### src/rtl/alu_arbiter.sv
// Round-robin arbiter sharing one external combinational ALU between two requesters,
// with a one-entry registered result buffer carrying the requester tag and an undefined-op flag.
module alu_arbiter #(
    parameter int WIDTH = 32,
    parameter int CNT_W = 16
) (
    input  logic             clk,
    input  logic             reset,
    input  logic             req0_valid,
    output logic             req0_ready,
    input  logic [WIDTH-1:0] req0_a,
    input  logic [WIDTH-1:0] req0_b,
    input  logic [2:0]       req0_ctl,
    input  logic             req1_valid,
    output logic             req1_ready,
    input  logic [WIDTH-1:0] req1_a,
    input  logic [WIDTH-1:0] req1_b,
    input  logic [2:0]       req1_ctl,
    output logic [WIDTH-1:0] alu_srca,
    output logic [WIDTH-1:0] alu_srcb,
    output logic [2:0]       alu_ctl,
    input  logic [WIDTH-1:0] alu_result,
    input  logic             alu_zero,
    output logic             res_valid,
    input  logic             res_ready,
    output logic [WIDTH-1:0] res_data,
    output logic             res_zero,
    output logic             res_tag,
    output logic             res_err,
    output logic [CNT_W-1:0] op_count
);

    // Encodings the ALU leaves undefined.
    function automatic logic ctl_undefined(input logic [2:0] ctl);
        logic undef_v;
        case (ctl)
            3'b011:  undef_v = 1'b1;
            3'b100:  undef_v = 1'b1;
            3'b101:  undef_v = 1'b1;
            default: undef_v = 1'b0;
        endcase
        return undef_v;
    endfunction

    logic             ptr_r;
    logic             res_valid_r;
    logic [WIDTH-1:0] res_data_r;
    logic             res_zero_r;
    logic             res_tag_r;
    logic             res_err_r;
    logic [CNT_W-1:0] op_count_r;

    logic             can_issue_s;
    logic             gnt0_s;
    logic             gnt1_s;
    logic             gnt_any_s;
    logic             drain_s;

    // The buffer accepts a new op when empty or when it is being drained this cycle.
    assign can_issue_s = ~res_valid_r | res_ready;
    assign drain_s     = res_valid_r & res_ready;

    // Grant selection: a lone requester wins, a tie goes to the pointer side.
    always_comb begin
        gnt0_s = 1'b0;
        gnt1_s = 1'b0;
        if (can_issue_s) begin
            if (req0_valid && req1_valid) begin
                if (ptr_r) begin
                    gnt1_s = 1'b1;
                end else begin
                    gnt0_s = 1'b1;
                end
            end else if (req0_valid) begin
                gnt0_s = 1'b1;
            end else if (req1_valid) begin
                gnt1_s = 1'b1;
            end else begin
                gnt0_s = 1'b0;
                gnt1_s = 1'b0;
            end
        end else begin
            gnt0_s = 1'b0;
            gnt1_s = 1'b0;
        end
    end

    assign gnt_any_s  = gnt0_s | gnt1_s;
    assign req0_ready = gnt0_s;
    assign req1_ready = gnt1_s;

    // ALU operand steering; idle drives all-zero operands and control.
    always_comb begin
        alu_srca = {WIDTH{1'b0}};
        alu_srcb = {WIDTH{1'b0}};
        alu_ctl  = 3'b000;
        if (gnt0_s) begin
            alu_srca = req0_a;
            alu_srcb = req0_b;
            alu_ctl  = req0_ctl;
        end else if (gnt1_s) begin
            alu_srca = req1_a;
            alu_srcb = req1_b;
            alu_ctl  = req1_ctl;
        end else begin
            alu_srca = {WIDTH{1'b0}};
            alu_srcb = {WIDTH{1'b0}};
            alu_ctl  = 3'b000;
        end
    end

    // Round-robin pointer: the loser of this grant wins the next tie.
    always_ff @(posedge clk or negedge reset) begin
        if (!reset) begin
            ptr_r <= 1'b0;
        end else if (gnt_any_s) begin
            ptr_r <= ~gnt1_s;
        end else begin
            ptr_r <= ptr_r;
        end
    end

    // Result buffer: a grant loads (replacing any drained entry), a bare drain only clears valid.
    always_ff @(posedge clk or negedge reset) begin
        if (!reset) begin
            res_valid_r <= 1'b0;
            res_data_r  <= {WIDTH{1'b0}};
            res_zero_r  <= 1'b0;
            res_tag_r   <= 1'b0;
            res_err_r   <= 1'b0;
        end else if (gnt_any_s) begin
            res_valid_r <= 1'b1;
            res_data_r  <= alu_result;
            res_zero_r  <= alu_zero;
            res_tag_r   <= gnt1_s;
            res_err_r   <= ctl_undefined(alu_ctl);
        end else if (drain_s) begin
            res_valid_r <= 1'b0;
        end else begin
            res_valid_r <= res_valid_r;
        end
    end

    // Delivered-result counter, free-running with wrap.
    always_ff @(posedge clk or negedge reset) begin
        if (!reset) begin
            op_count_r <= {CNT_W{1'b0}};
        end else if (drain_s) begin
            op_count_r <= op_count_r + {{(CNT_W-1){1'b0}}, 1'b1};
        end else begin
            op_count_r <= op_count_r;
        end
    end

    assign res_valid = res_valid_r;
    assign res_data  = res_data_r;
    assign res_zero  = res_zero_r;
    assign res_tag   = res_tag_r;
    assign res_err   = res_err_r;
    assign op_count  = op_count_r;

endmodule

### config.mk
export PLATFORM = ihp-sg13g2
export DESIGN_NAME = alu_arbiter
export DESIGN_NICKNAME = d
export VERILOG_FILES = /design/src/rtl/alu_arbiter.sv
export SDC_FILE = /design/constraint.sdc
export NUM_CORES = 1
export LEC_CHECK = 0
export BUFFER_PORTS_ARGS = -buffer_cell sg13g2_buf_2
export CORE_MARGIN = 24
export CORE_UTILIZATION = 40
export CTS_BUF_LIST = sg13g2_buf_4 sg13g2_buf_8
export DETAILED_ROUTE_END_ITERATION = 12
export GPL_TIMING_DRIVEN = 0
export PLACE_DENSITY = 0.82
export SYNTH_ARGS = -nofsm -noshare
export SYNTH_HDL_FRONTEND = slang
export SYNTH_SLANG_ARGS = --single-unit
### constraint.sdc
create_clock -name clk -period 1.5 [get_ports clk]
set_input_delay 0.3 -clock clk [delete_from_list [all_inputs] [get_ports clk]]
set_output_delay 0.3 -clock clk [all_outputs]
set_load 0.02 [all_outputs]
## After elaboration in Yosys (flattened, before gate mapping)

Index checks and enable logic that the tools add are counted.

| word-level totals | value |
|---|---|
| input port bits | 172 |
| flip-flop bits (word level) | 53 |
| word-level logic and storage cells | 37 |

| cells by class | value |
|---|---|
| reductions and logical operators | 3 |
| multiplexer cells | 18 |
| equality and inequality tests | 3 |
| add/sub/neg operators | 1 |
| bitwise gates (word level) | 5 |

Operators with widths:

| operator | count |
|---|---|
| $mux 32 | 4 |
| $add 16x1->16 const B | 1 |
| $mux 1 | 12 |
| $eq 3x3->1 const B | 2 |
| $mux 3 | 2 |
| $eq 3x2->1 const B | 1 |
| $reduce_or 3->1 | 1 |
| $not 1->1 | 2 |
| $or 1x1->1 | 2 |
| $reduce_bool 2->1 | 1 |
| $and 1x1->1 | 1 |
| $logic_and 1x1->1 | 1 |

## Longest topological paths before layout

Gate-level depths: netlist of run 1.

| depth | value |
|---|---|
| depth after elaboration | 9 |
| gate-level depth with buffers | 7 |
| gate-level depth less buffers | 6 |

## Worst setup path after synthesis of run 1

OpenSTA, ideal clock, no wires.

| timing path | value |
|---|---|
| path type | input port to output port |
| start point | input res_ready |
| end point | output alu_srca[22] |
| required time | 1.200 ns |
| data arrival time | 1.061 ns |
| path buffers | 3 |
| stages on the path | 7 |
| path slack | 0.139 ns |
| cells stage by stage | nand2b_2 -> and3_1 -> buf_2 -> buf_2 -> buf_1 -> a22oi_1 -> inv_1 |

| on the way | value |
|---|---|
| longest elaborated chain between the ends | 4 |
| elaborated cells on any way between the ends | 5 |

RTL lines:

| element | RTL line | text |
|---|---|---|
| start, declared | 25 | `input logic res_ready,` |
| $or 1x1->1 * | 60 | `assign can_issue_s = ~res_valid_r \| res_ready;` |
| $mux 1 | 67 | `if (can_issue_s) begin` |
| $mux 32 | 101 | `end else if (gnt1_s) begin` |
| $mux 32 * | 97 | `if (gnt0_s) begin` |
| end, declared | 19 | `output logic [WIDTH-1:0] alu_srca,` |

Mark *: on every way between the ends. The rest lies on a longest branch, timed or not.

## Final worst setup path of run 1

| timing path | value |
|---|---|
| start point | register res_valid_r (netlist: res_valid) |
| end point | output alu_srca[19] |

| on the way | value |
|---|---|
| longest elaborated chain between the ends | 5 |
| elaborated cells on any way between the ends | 6 |

RTL lines:

| element | RTL line | text |
|---|---|---|
| start, declared | 46 | `logic res_valid_r;` |
| start signal, assigned | 140 | `res_valid_r <= res_valid_r;` |
| $not 1->1 * | 60 |  |
| $or 1x1->1 * | 60 |  |
| $mux 1 | 67 |  |
| $mux 32 | 101 |  |
| $mux 32 * | 97 |  |

Marks and branches as above.

==> flow_metrics.tcl, run 1 <==
set metrics [dict create \
    dieWidth_um 161 \
    rr_startpoint "res_valid$_DFFE_PN0P_" \
    syn_avg_cell_area_um2 17.3 \
    r2r-end "res_valid$_DFFE_PN0P_" \
    antenna_found_initial 0 \
    synth_ff_type "dfrbpq_1" \
    place_ws_ns -0.541 \
    tap_cells 0 \
    drv_fanout 0 \
    stdcell_area_um2 10100 \
    critPathCapture "alu_srca[19]" \
    syn_area_um2 5110 \
    avgViaCountPerCell 6.27 \
    hpwl_mm 19.1 \
    leakagePower_nw 281 \
    synth.cells.most_frequent "inv_1, a22oi_1, dfrbpq_1" \
    yosysTopAreaCellShare 0.508 \
    yosysSeqAreaShare 0.508 \
    synthCells 296 \
    syn_nets 468 \
    max_freq_mhz 602 \
    port_buffers 292 \
    dp_cells 616 \
    cp.required_ns 1.20 \
    finalSetupViolCount 60 \
    finalMaxSlewViolations 0 \
    synth_most_common_cell "inv_1" \
    grt_pass1_vias 3992 \
    cts_tree "done" \
    path_cells "nand2b_2, buf_8, nand3_1, inv_2, buf_8, buf_16, buf_8, buf_16, a22oi_1, inv_1, buf_8" \
    drc 0 \
    worst_pin_slew_ns 0.287 \
    start_util 0.414 \
    drive_above_1_share 0.561 \
    synthDistinctLibCells 27 \
    r2r_cells 19 \
    clockBufferDepth 2 \
    cp_num_cells 11 \
    crit_family "buffers and inverters" \
    syn2layout_area_growth_pct 97.6 \
    clock_skew_ns 0.00792 \
    pwr_density_cell_nw_per_um2 568 \
    status "finished, violations left" \
    io_pins 293 \
    grt_usage 0.129 \
    synth_seq_cells 53 \
    rows 29 \
    cts_buffers 9 \
    nets 841 \
    ir_drop_v 0.00853 \
    final_cells 670 \
    hold_path.class "in2reg" \
    slowest_delay_ns 0.20 \
    crit_arrival_ns 1.36 \
    startpoint "res_valid$_DFFE_PN0P_" \
    yosys.area.top_type "dfrbpq_1" \
    vias 4200 \
    clkTransAtPathRegs_ns 0.05 \
    wl_per_cell_um 42.4 \
    finalHoldViolCount 0 \
    violations "setup timing" \
    clock_latency_ns 0.23 \
    grt_pass1_wl_mm 35.4 \
    die_h_um 161 \
    synthTopCellsByArea "dfrbpq_1, a22oi_1, mux2_1" \
    crit_type "reg2out" \
    n_antenna_cell 0 \
    wirelength_mm 28.4 \
    grt_overflow_total 0 \
    end_kind "output pin" \
    grt_max_degree 9 \
    crit_top_cell "buf_8" \
    yosys_warnings 1 \
    relSlewSlack 0.885 \
    first_iter_violations 413 \
    crit_slowest_cell "dfrbpq_2" \
    antenna_left 0 \
    setup_slack_ns -0.160 \
    setup_tns_ns -4.14 \
    clock-root-buffer "buf_4" \
    crit_path_start_kind "register" \
    maxCapViolations 0 \
    core_um2 12400 \
    h-tree-depth 3 \
    dpl_cell_area_um2 7970 \
    first_pass_iters 5 \
    period_share 1.11 \
    period_needed_ns 1.66 \
    clock_sinks 53 \
    path_max_fanout 8 \
    worst-path-buf-inv 8 \
    design.die.area_um2 25900 \
    rsz0062_at_grt "yes" \
    routabilityCongestion 0.761 \
    reg2reg_slack_ns -0.01 \
]
## power breakdown
| group | internal [mW] | switching, mW |
|---|---|---|
| logic | 1.47 | 1.23 |
| registers | 2.36 | 0.150 |
| clock network | 0.228 | 0.303 |
| total | 4.05 | 1.69 |
## cell type report
cell class / count / area (µm²)
timing repair buffer: 364 / 4530
sequential: 53 / 2600
fill: 424 / 2260
multi-input combinational: 154 / 1950
buffer: 17 / 472
inverter: 70 / 414
clock buffer: 9 / 131
clock inverter: 3 / 16.3
## per-stage QoR
stage                     power [mW]   util  hold WS [ns]
final                           5.74  0.817         0.260
after floorplan                 3.44      -         0.274
after global routing            5.93  0.817         0.236
after CTS                       5.22  0.740         0.245
after detailed placement        4.32  0.644         0.273
after global placement          4.22  0.628         0.271
## per-layer routing
layer | share of wire | wire length [µm] | track usage | vias up
Metal5 | 0.017 | 482 | 0 | -
Metal4 | 0.076 | 2170 | 0.0109 | 42
Metal3 | 0.46 | 13000 | 0.217 | 328
Metal2 | 0.45 | 12800 | 0.299 | 2017
Metal1 | - | - | - | 1813
## cells in the final DEF (no fill, tap or decap), types with 2 or more instances in the layout
cell,netlist,layout
nand2_1,7,6
nand4_1,8,8
inv_2,0,18
nor2_2,1,2
dfrbpq_1,53,52
xnor2_1,13,13
buf_8,3,68
xor2_1,3,3
buf_1,10,40
a21oi_1,2,2
nor2_1,4,3
buf_2,6,254
a22oi_1,65,65
nand3_1,6,6
mux2_1,33,33
buf_4,0,11
buf_16,0,17
inv_1,70,55
## logic make-up (layout without fill, tap and decap cells)
| logic type | Yosys count | after routing | synth area share |
|---|---|---|---|
| buffers and inverters | 89 | 463 | 0.113 |
| AND/OR/NAND/NOR | 35 | 35 | 0.0678 |
| flip-flops | 53 | 53 | 0.508 |
| AO/OA/AOI/OAI | 70 | 70 | 0.149 |
| XOR/XNOR | 16 | 16 | 0.0454 |
| multiplexers | 33 | 33 | 0.117 |
## registers in the layout, indices dropped and copies added (netlist names)
register   cells
res_data      32
res_zero       1
res_err        1
op_count      16
ptr_r          1
res_tag        1
res_valid      1
## worst min-delay path by stage
stage	to	startpoint	slack, ns	cells past startpoint
global route	res_data[7]$_DFFE_PN0P_	alu_result[7]	0.24	2
finish	res_data[31]$_DFFE_PN0P_	alu_result[31]	0.26	2
detailed placement	op_count[15]$_DFFE_PN0P_	op_count[15]$_DFFE_PN0P_	0.27	1
floorplan	ptr_r$_DFFE_PN0P_	ptr_r$_DFFE_PN0P_	0.27	2
global placement	op_count[15]$_DFFE_PN0P_	op_count[15]$_DFFE_PN0P_	0.27	1
CTS	res_data[7]$_DFFE_PN0P_	alu_result[7]	0.25	2
## repair_timing
action | in CTS | in global routing
endpoints found under the setup margin | 96 | 92
hold buffers | 0 | 0
pin swaps | 26 | 38
resized for setup | 100 | 89
setup buffers | 38 | 15
Note: power is estimated with default switching activity, not from simulation.
==> run 2: changes to the inputs <==
--- a/config.mk
+++ b/config.mk
@@ -11,7 +11,7 @@
 export CTS_BUF_LIST = sg13g2_buf_4 sg13g2_buf_8
 export DETAILED_ROUTE_END_ITERATION = 12
 export GPL_TIMING_DRIVEN = 0
-export PLACE_DENSITY = 0.82
+export PLACE_DENSITY_LB_ADDON = 0.2
 export SYNTH_ARGS = -nofsm -noshare
 export SYNTH_HDL_FRONTEND = slang
 export SYNTH_SLANG_ARGS = --single-unit
==> flow_metrics.tcl, run 2 (synthesized netlist as in run 1, its figures left out) <==
set metrics [dict create \
    total_power_mw 5.59 \
    clock_sinks 53 \
    clkTransAtPathRegs_ns 0.05 \
    n_antenna_cell 0 \
    grt_usage 0.124 \
    post-route-util 0.796 \
    wl_per_cell_um 41.2 \
    status "finished, violations left" \
    grt_max_degree 9 \
    maxCapViolations 0 \
    clock_latency_ns 0.23 \
    finalMaxSlewViolations 0 \
    leakagePower_nw 285 \
    setup_slack_ns -0.177 \
    period_share 1.12 \
    relSlewSlack 0.885 \
    crit_family "buffers and inverters" \
    wirelength_mm 27.5 \
    grt_overflow_total 0 \
    first_pass_iters 5 \
    tap_cells 0 \
    dp_cells 616 \
    crit_top_cell "buf_8" \
    drc 0 \
    worst_pin_slew_ns 0.289 \
    avgViaCountPerCell 6.19 \
    finalHoldViolCount 0 \
    grt_pass1_wl_mm 34.0 \
    final_cells 668 \
    drv_fanout 0 \
    path_max_fanout 8 \
    die_h_um 161 \
    rsz0062_at_grt "yes" \
    slowest_delay_ns 0.20 \
    design.die.area_um2 25900 \
    cp.required_ns 1.20 \
    period_needed_ns 1.68 \
    stdcell_area_um2 9840 \
    dpl_cell_area_um2 7970 \
    end_kind "output pin" \
    crit_path_start_kind "register" \
    core_um2 12400 \
    nets 839 \
    hpwl_mm 19.5 \
    crit_type "reg2out" \
    start_util 0.414 \
    vias 4138 \
    max_freq_mhz 596 \
    clock-root-buffer "buf_4" \
    path_cells "nand2b_2, buf_8, nand3_1, inv_2, buf_8, buf_16, buf_8, buf_16, a22oi_1, inv_1, buf_8" \
    violations "setup timing" \
    layout_common_cells "buf_2, a22oi_1, inv_1" \
    crit_arrival_ns 1.38 \
    crit_slowest_cell "dfrbpq_2" \
    hold_path.class "in2reg" \
    rows 29 \
    drive_above_1_share 0.540 \
    worst-path-buf-inv 8 \
    largest_reg_flops 32 \
    routabilityCongestion 0.712 \
    syn2layout_area_growth_pct 92.4 \
    port_buffers 292 \
    cts_tree "done" \
    ir_drop_v 0.00745 \
    grt_pass1_vias 3942 \
    clock_skew_ns 0.00306 \
    antenna_found_initial 0 \
    clockBufferDepth 2 \
    cts_buffers 9 \
    dieWidth_um 161 \
    fillers 452 \
    first_iter_violations 365 \
    h-tree-depth 3 \
    antenna_left 0 \
    final_common_cell "buf_2" \
    io_pins 293 \
    finalSetupViolCount 61 \
    pwr_density_cell_nw_per_um2 568 \
]
==> run 2: metrics by stage <==
step | hold WS [ns] | setup TNS, ns | worst slack (ns)
detailed placement | 0.271 | -35.49 | -0.499
global route | 0.230 | -10.72 | -0.267
global placement | 0.272 | -5.96 | -0.167
CTS | 0.244 | -1.85 | -0.0739
floorplan | 0.274 | 0 | 0.139
finish | 0.255 | -4.50 | -0.177
==> run 2: final cells by class <==
type | instances | area [µm²] | share of cell area
Timing Repair Buffer | 363 | 4330 | 0.440
Sequential cell | 53 | 2600 | 0.264
Multi-Input combinational cell | 154 | 1940 | 0.197
Buffer | 16 | 426 | 0.0433
Inverter | 70 | 399 | 0.0406
Clock buffer | 9 | 131 | 0.0133
Clock inverter | 3 | 16.3 | 0.00166
==> run 2: per-layer routing <==
layer   routed length [µm]  track usage  part of all wire  vias to the layer above
Metal5                  72     0.000681            0.0026                        -
Metal4                3050       0.0123              0.11                       14
Metal3               10600        0.178              0.38                      348
Metal2               13800        0.322              0.50                     1967
Metal1                   -            -                 -                     1809
==> run 2: where the power goes <==
group / internal [mW] / total [mW] / switching [mW]
clock network: 0.228 / 0.532 / 0.304
logic: 1.36 / 2.55 / 1.18
registers: 2.36 / 2.51 / 0.151
==> run 2: timing repair <==
action	4_1_cts	5_1_grt
setup buffers	49	6
pin swaps	22	30
hold buffers	0	0
resized for setup	110	49
setup endpoints to repair	91	89
==> run 2: final timing paths <==
| kind | start | slack, ns | depth (start not counted) | end |
|---|---|---|---|---|
| worst max-delay path | res_valid$_DFFE_PN0P_ | -0.18 | 11 | alu_srcb[8] |
| worst min register to register | op_count[15]$_DFFE_PN0P_ | 0.28 | 1 | op_count[15]$_DFFE_PN0P_ |
| worst max register to register | res_valid$_DFFE_PN0P_ | -0.05 | 20 | res_valid$_DFFE_PN0P_ |
| worst min-delay path | alu_zero | 0.25 | 2 | res_zero$_DFFE_PN0P_ |
| max in group asynchronous | reset | 0.48 | 4 | op_count[6]$_DFFE_PN0P_ |
| min in group asynchronous | reset | 0.45 | 2 | res_data[29]$_DFFE_PN0P_ |
==> run 3: changes to the inputs <==
==> constraint.sdc (replaced) <==
create_clock -name clk -period 1.5 [get_ports clk]
set_input_delay 0.15 -clock clk [delete_from_list [all_inputs] [get_ports clk]]
set_output_delay 0.15 -clock clk [all_outputs]
set_load 0.02 [all_outputs]
==> flow_metrics.tcl, run 3 (synthesized netlist as in run 1, its figures left out) <==
set metrics [dict create \
    status "finished, final reports clean" \
    cts_buffers 9 \
    finalSetupViolCount 0 \
    final_common_cell "buf_2" \
    hold_slack_ns 0.104 \
    max_freq_mhz 682 \
    rsz0062_at_grt "yes" \
    drive_above_1_share 0.542 \
    core_um2 12400 \
    fillers 547 \
    rows 29 \
    port_buffers 292 \
    routabilityCongestion 0.712 \
    clock_skew_ns 0.00305 \
    grt_usage 0.113 \
    clock_latency_ns 0.23 \
    grt_pass1_vias 3619 \
    first_pass_iters 5 \
    avgViaCountPerCell 5.76 \
    place_ws_ns -0.297 \
    setup_slack_ns 0.0336 \
    path_max_fanout 7 \
    clkTransAtPathRegs_ns 0.05 \
    multi_input_area_um2 1940 \
    h-tree-depth 3 \
    wirelength_mm 23.5 \
    n_antenna_cell 0 \
    hpwl_mm 19.5 \
    clockBufferDepth 2 \
    antenna_left 0 \
    cts_tree "done" \
    crit_arrival_ns 1.32 \
    period_needed_ns 1.47 \
    maxCapViolations 0 \
    pwr_density_cell_nw_per_um2 578 \
    stdcell_area_um2 8930 \
    cp.required_ns 1.35 \
    layout_common_cells "buf_2, inv_1, a22oi_1" \
    regArea_um2 2600 \
    vias 3708 \
    wl_per_cell_um 36.5 \
    finalMaxSlewViolations 0 \
    relSlewSlack 0.887 \
    start_util 0.414 \
    drv_fanout 0 \
    antenna_found_initial 0 \
    io_pins 293 \
    worst_pin_slew_ns 0.283 \
    crit_path_start_kind "register" \
    dieWidth_um 161 \
    design.die.area_um2 25900 \
    die_h_um 161 \
    finalHoldViolCount 0 \
    largest_reg_flops 32 \
    clock-root-buffer "buf_4" \
    grt_pass1_wl_mm 31.0 \
    clock_sinks 53 \
    grt_overflow_total 0 \
    drc 0 \
    crit_type "reg2out" \
    hold_path.class "in2reg" \
    syn2layout_area_growth_pct 74.7 \
    period_share 0.978 \
    nets 815 \
    wl_metal2_mm 12.5 \
    leakagePower_nw 306 \
    tap_cells 0 \
    wl_metal4_mm 1.11 \
    first_iter_violations 257 \
    dpl_cell_area_um2 7970 \
    wl_metal3_mm 9.81 \
    end_kind "output pin" \
    ir_drop_v 0.0124 \
    grt_max_degree 9 \
]
==> run 3: changes by cell type in the layout (fill, tap and decap cells not counted), moves of 2 or more <==
cell / change
buf_1: -20
inv_1: +8
inv_2: -8
buf_8: -23
buf_2: +31
buf_16: -10
buf_4: -2
==> run 3: worst paths after layout <==
| check | startpoint | endpoint | slack [ns] | depth (start not counted) |
|---|---|---|---|---|
| max | res_valid$_DFFE_PN0P_ | alu_srca[7] | 0.03 | 11 |
| min reg2reg | op_count[15]$_DFFE_PN0P_ | op_count[15]$_DFFE_PN0P_ | 0.28 | 1 |
| max in group asynchronous | reset | op_count[6]$_DFFE_PN0P_ | 0.64 | 4 |
| min in group asynchronous | reset | res_data[3]$_DFFE_PN0P_ | 0.30 | 2 |
| min | alu_zero | res_zero$_DFFE_PN0P_ | 0.10 | 2 |
| max reg2reg | res_valid$_DFFE_PN0P_ | res_data[29]$_DFFE_PN0P_ | 0.12 | 11 |
==> run 3: area by class of cell <==
class                      count  share of cell area
buffer                        18              0.0400
clock buffer                   9              0.0146
clock inverter                 3             0.00183
inverter                      70              0.0431
multi-input combinational    154               0.217
sequential                    53               0.291
timing repair buffer         337               0.392
==> run 3: layer usage <==
| layer | track usage | vias to the layer above | part of all wire |
|---|---|---|---|
| Metal4 | 0.000521 | 2 | 0.047 |
| Metal2 | 0.293 | 1787 | 0.53 |
| Metal1 | - | 1755 | - |
| Metal5 | 0 | - | 0.0016 |
| Metal3 | 0.171 | 164 | 0.42 |
==> run 3: critical path, stage by stage (launching register included) <==
cell	delay [ns]
dfrbpq_2	0.19
nand2b_2	0.04
buf_8	0.08
nand3_1	0.10
inv_1	0.07
buf_2	0.10
buf_8	0.10
buf_8	0.08
buf_1	0.07
a22oi_1	0.09
inv_1	0.07
buf_8	0.09
==> run 3: repair_timing <==
item                                    in CTS  in global routing
pin swaps                                    3                 13
setup buffers                               11                  7
gates resized for setup                     49                 45
hold buffers                                 0                  0
endpoints found under the setup margin      89                 75
==> run 3: stage by stage <==
stage                     cells  power, mW  utilization  TNS [ns]
final                       644       5.17        0.723         0
after global placement      588       4.22        0.628         0
after CTS                   638       4.96        0.680  -0.00886
after detailed placement    616       4.32        0.644    -13.34
after global routing        644       5.40        0.723    -0.873
after floorplan             296       3.44            -         0
==> run 3: report_power, final <==
| group | total, mW | internal, mW | switching, mW |
|---|---|---|---|
| Combinational | 2.13 | 1.08 | 1.05 |
| Clock | 0.531 | 0.228 | 0.303 |
| Sequential | 2.51 | 2.36 | 0.143 |
| Total | 5.17 | 3.67 | 1.50 |
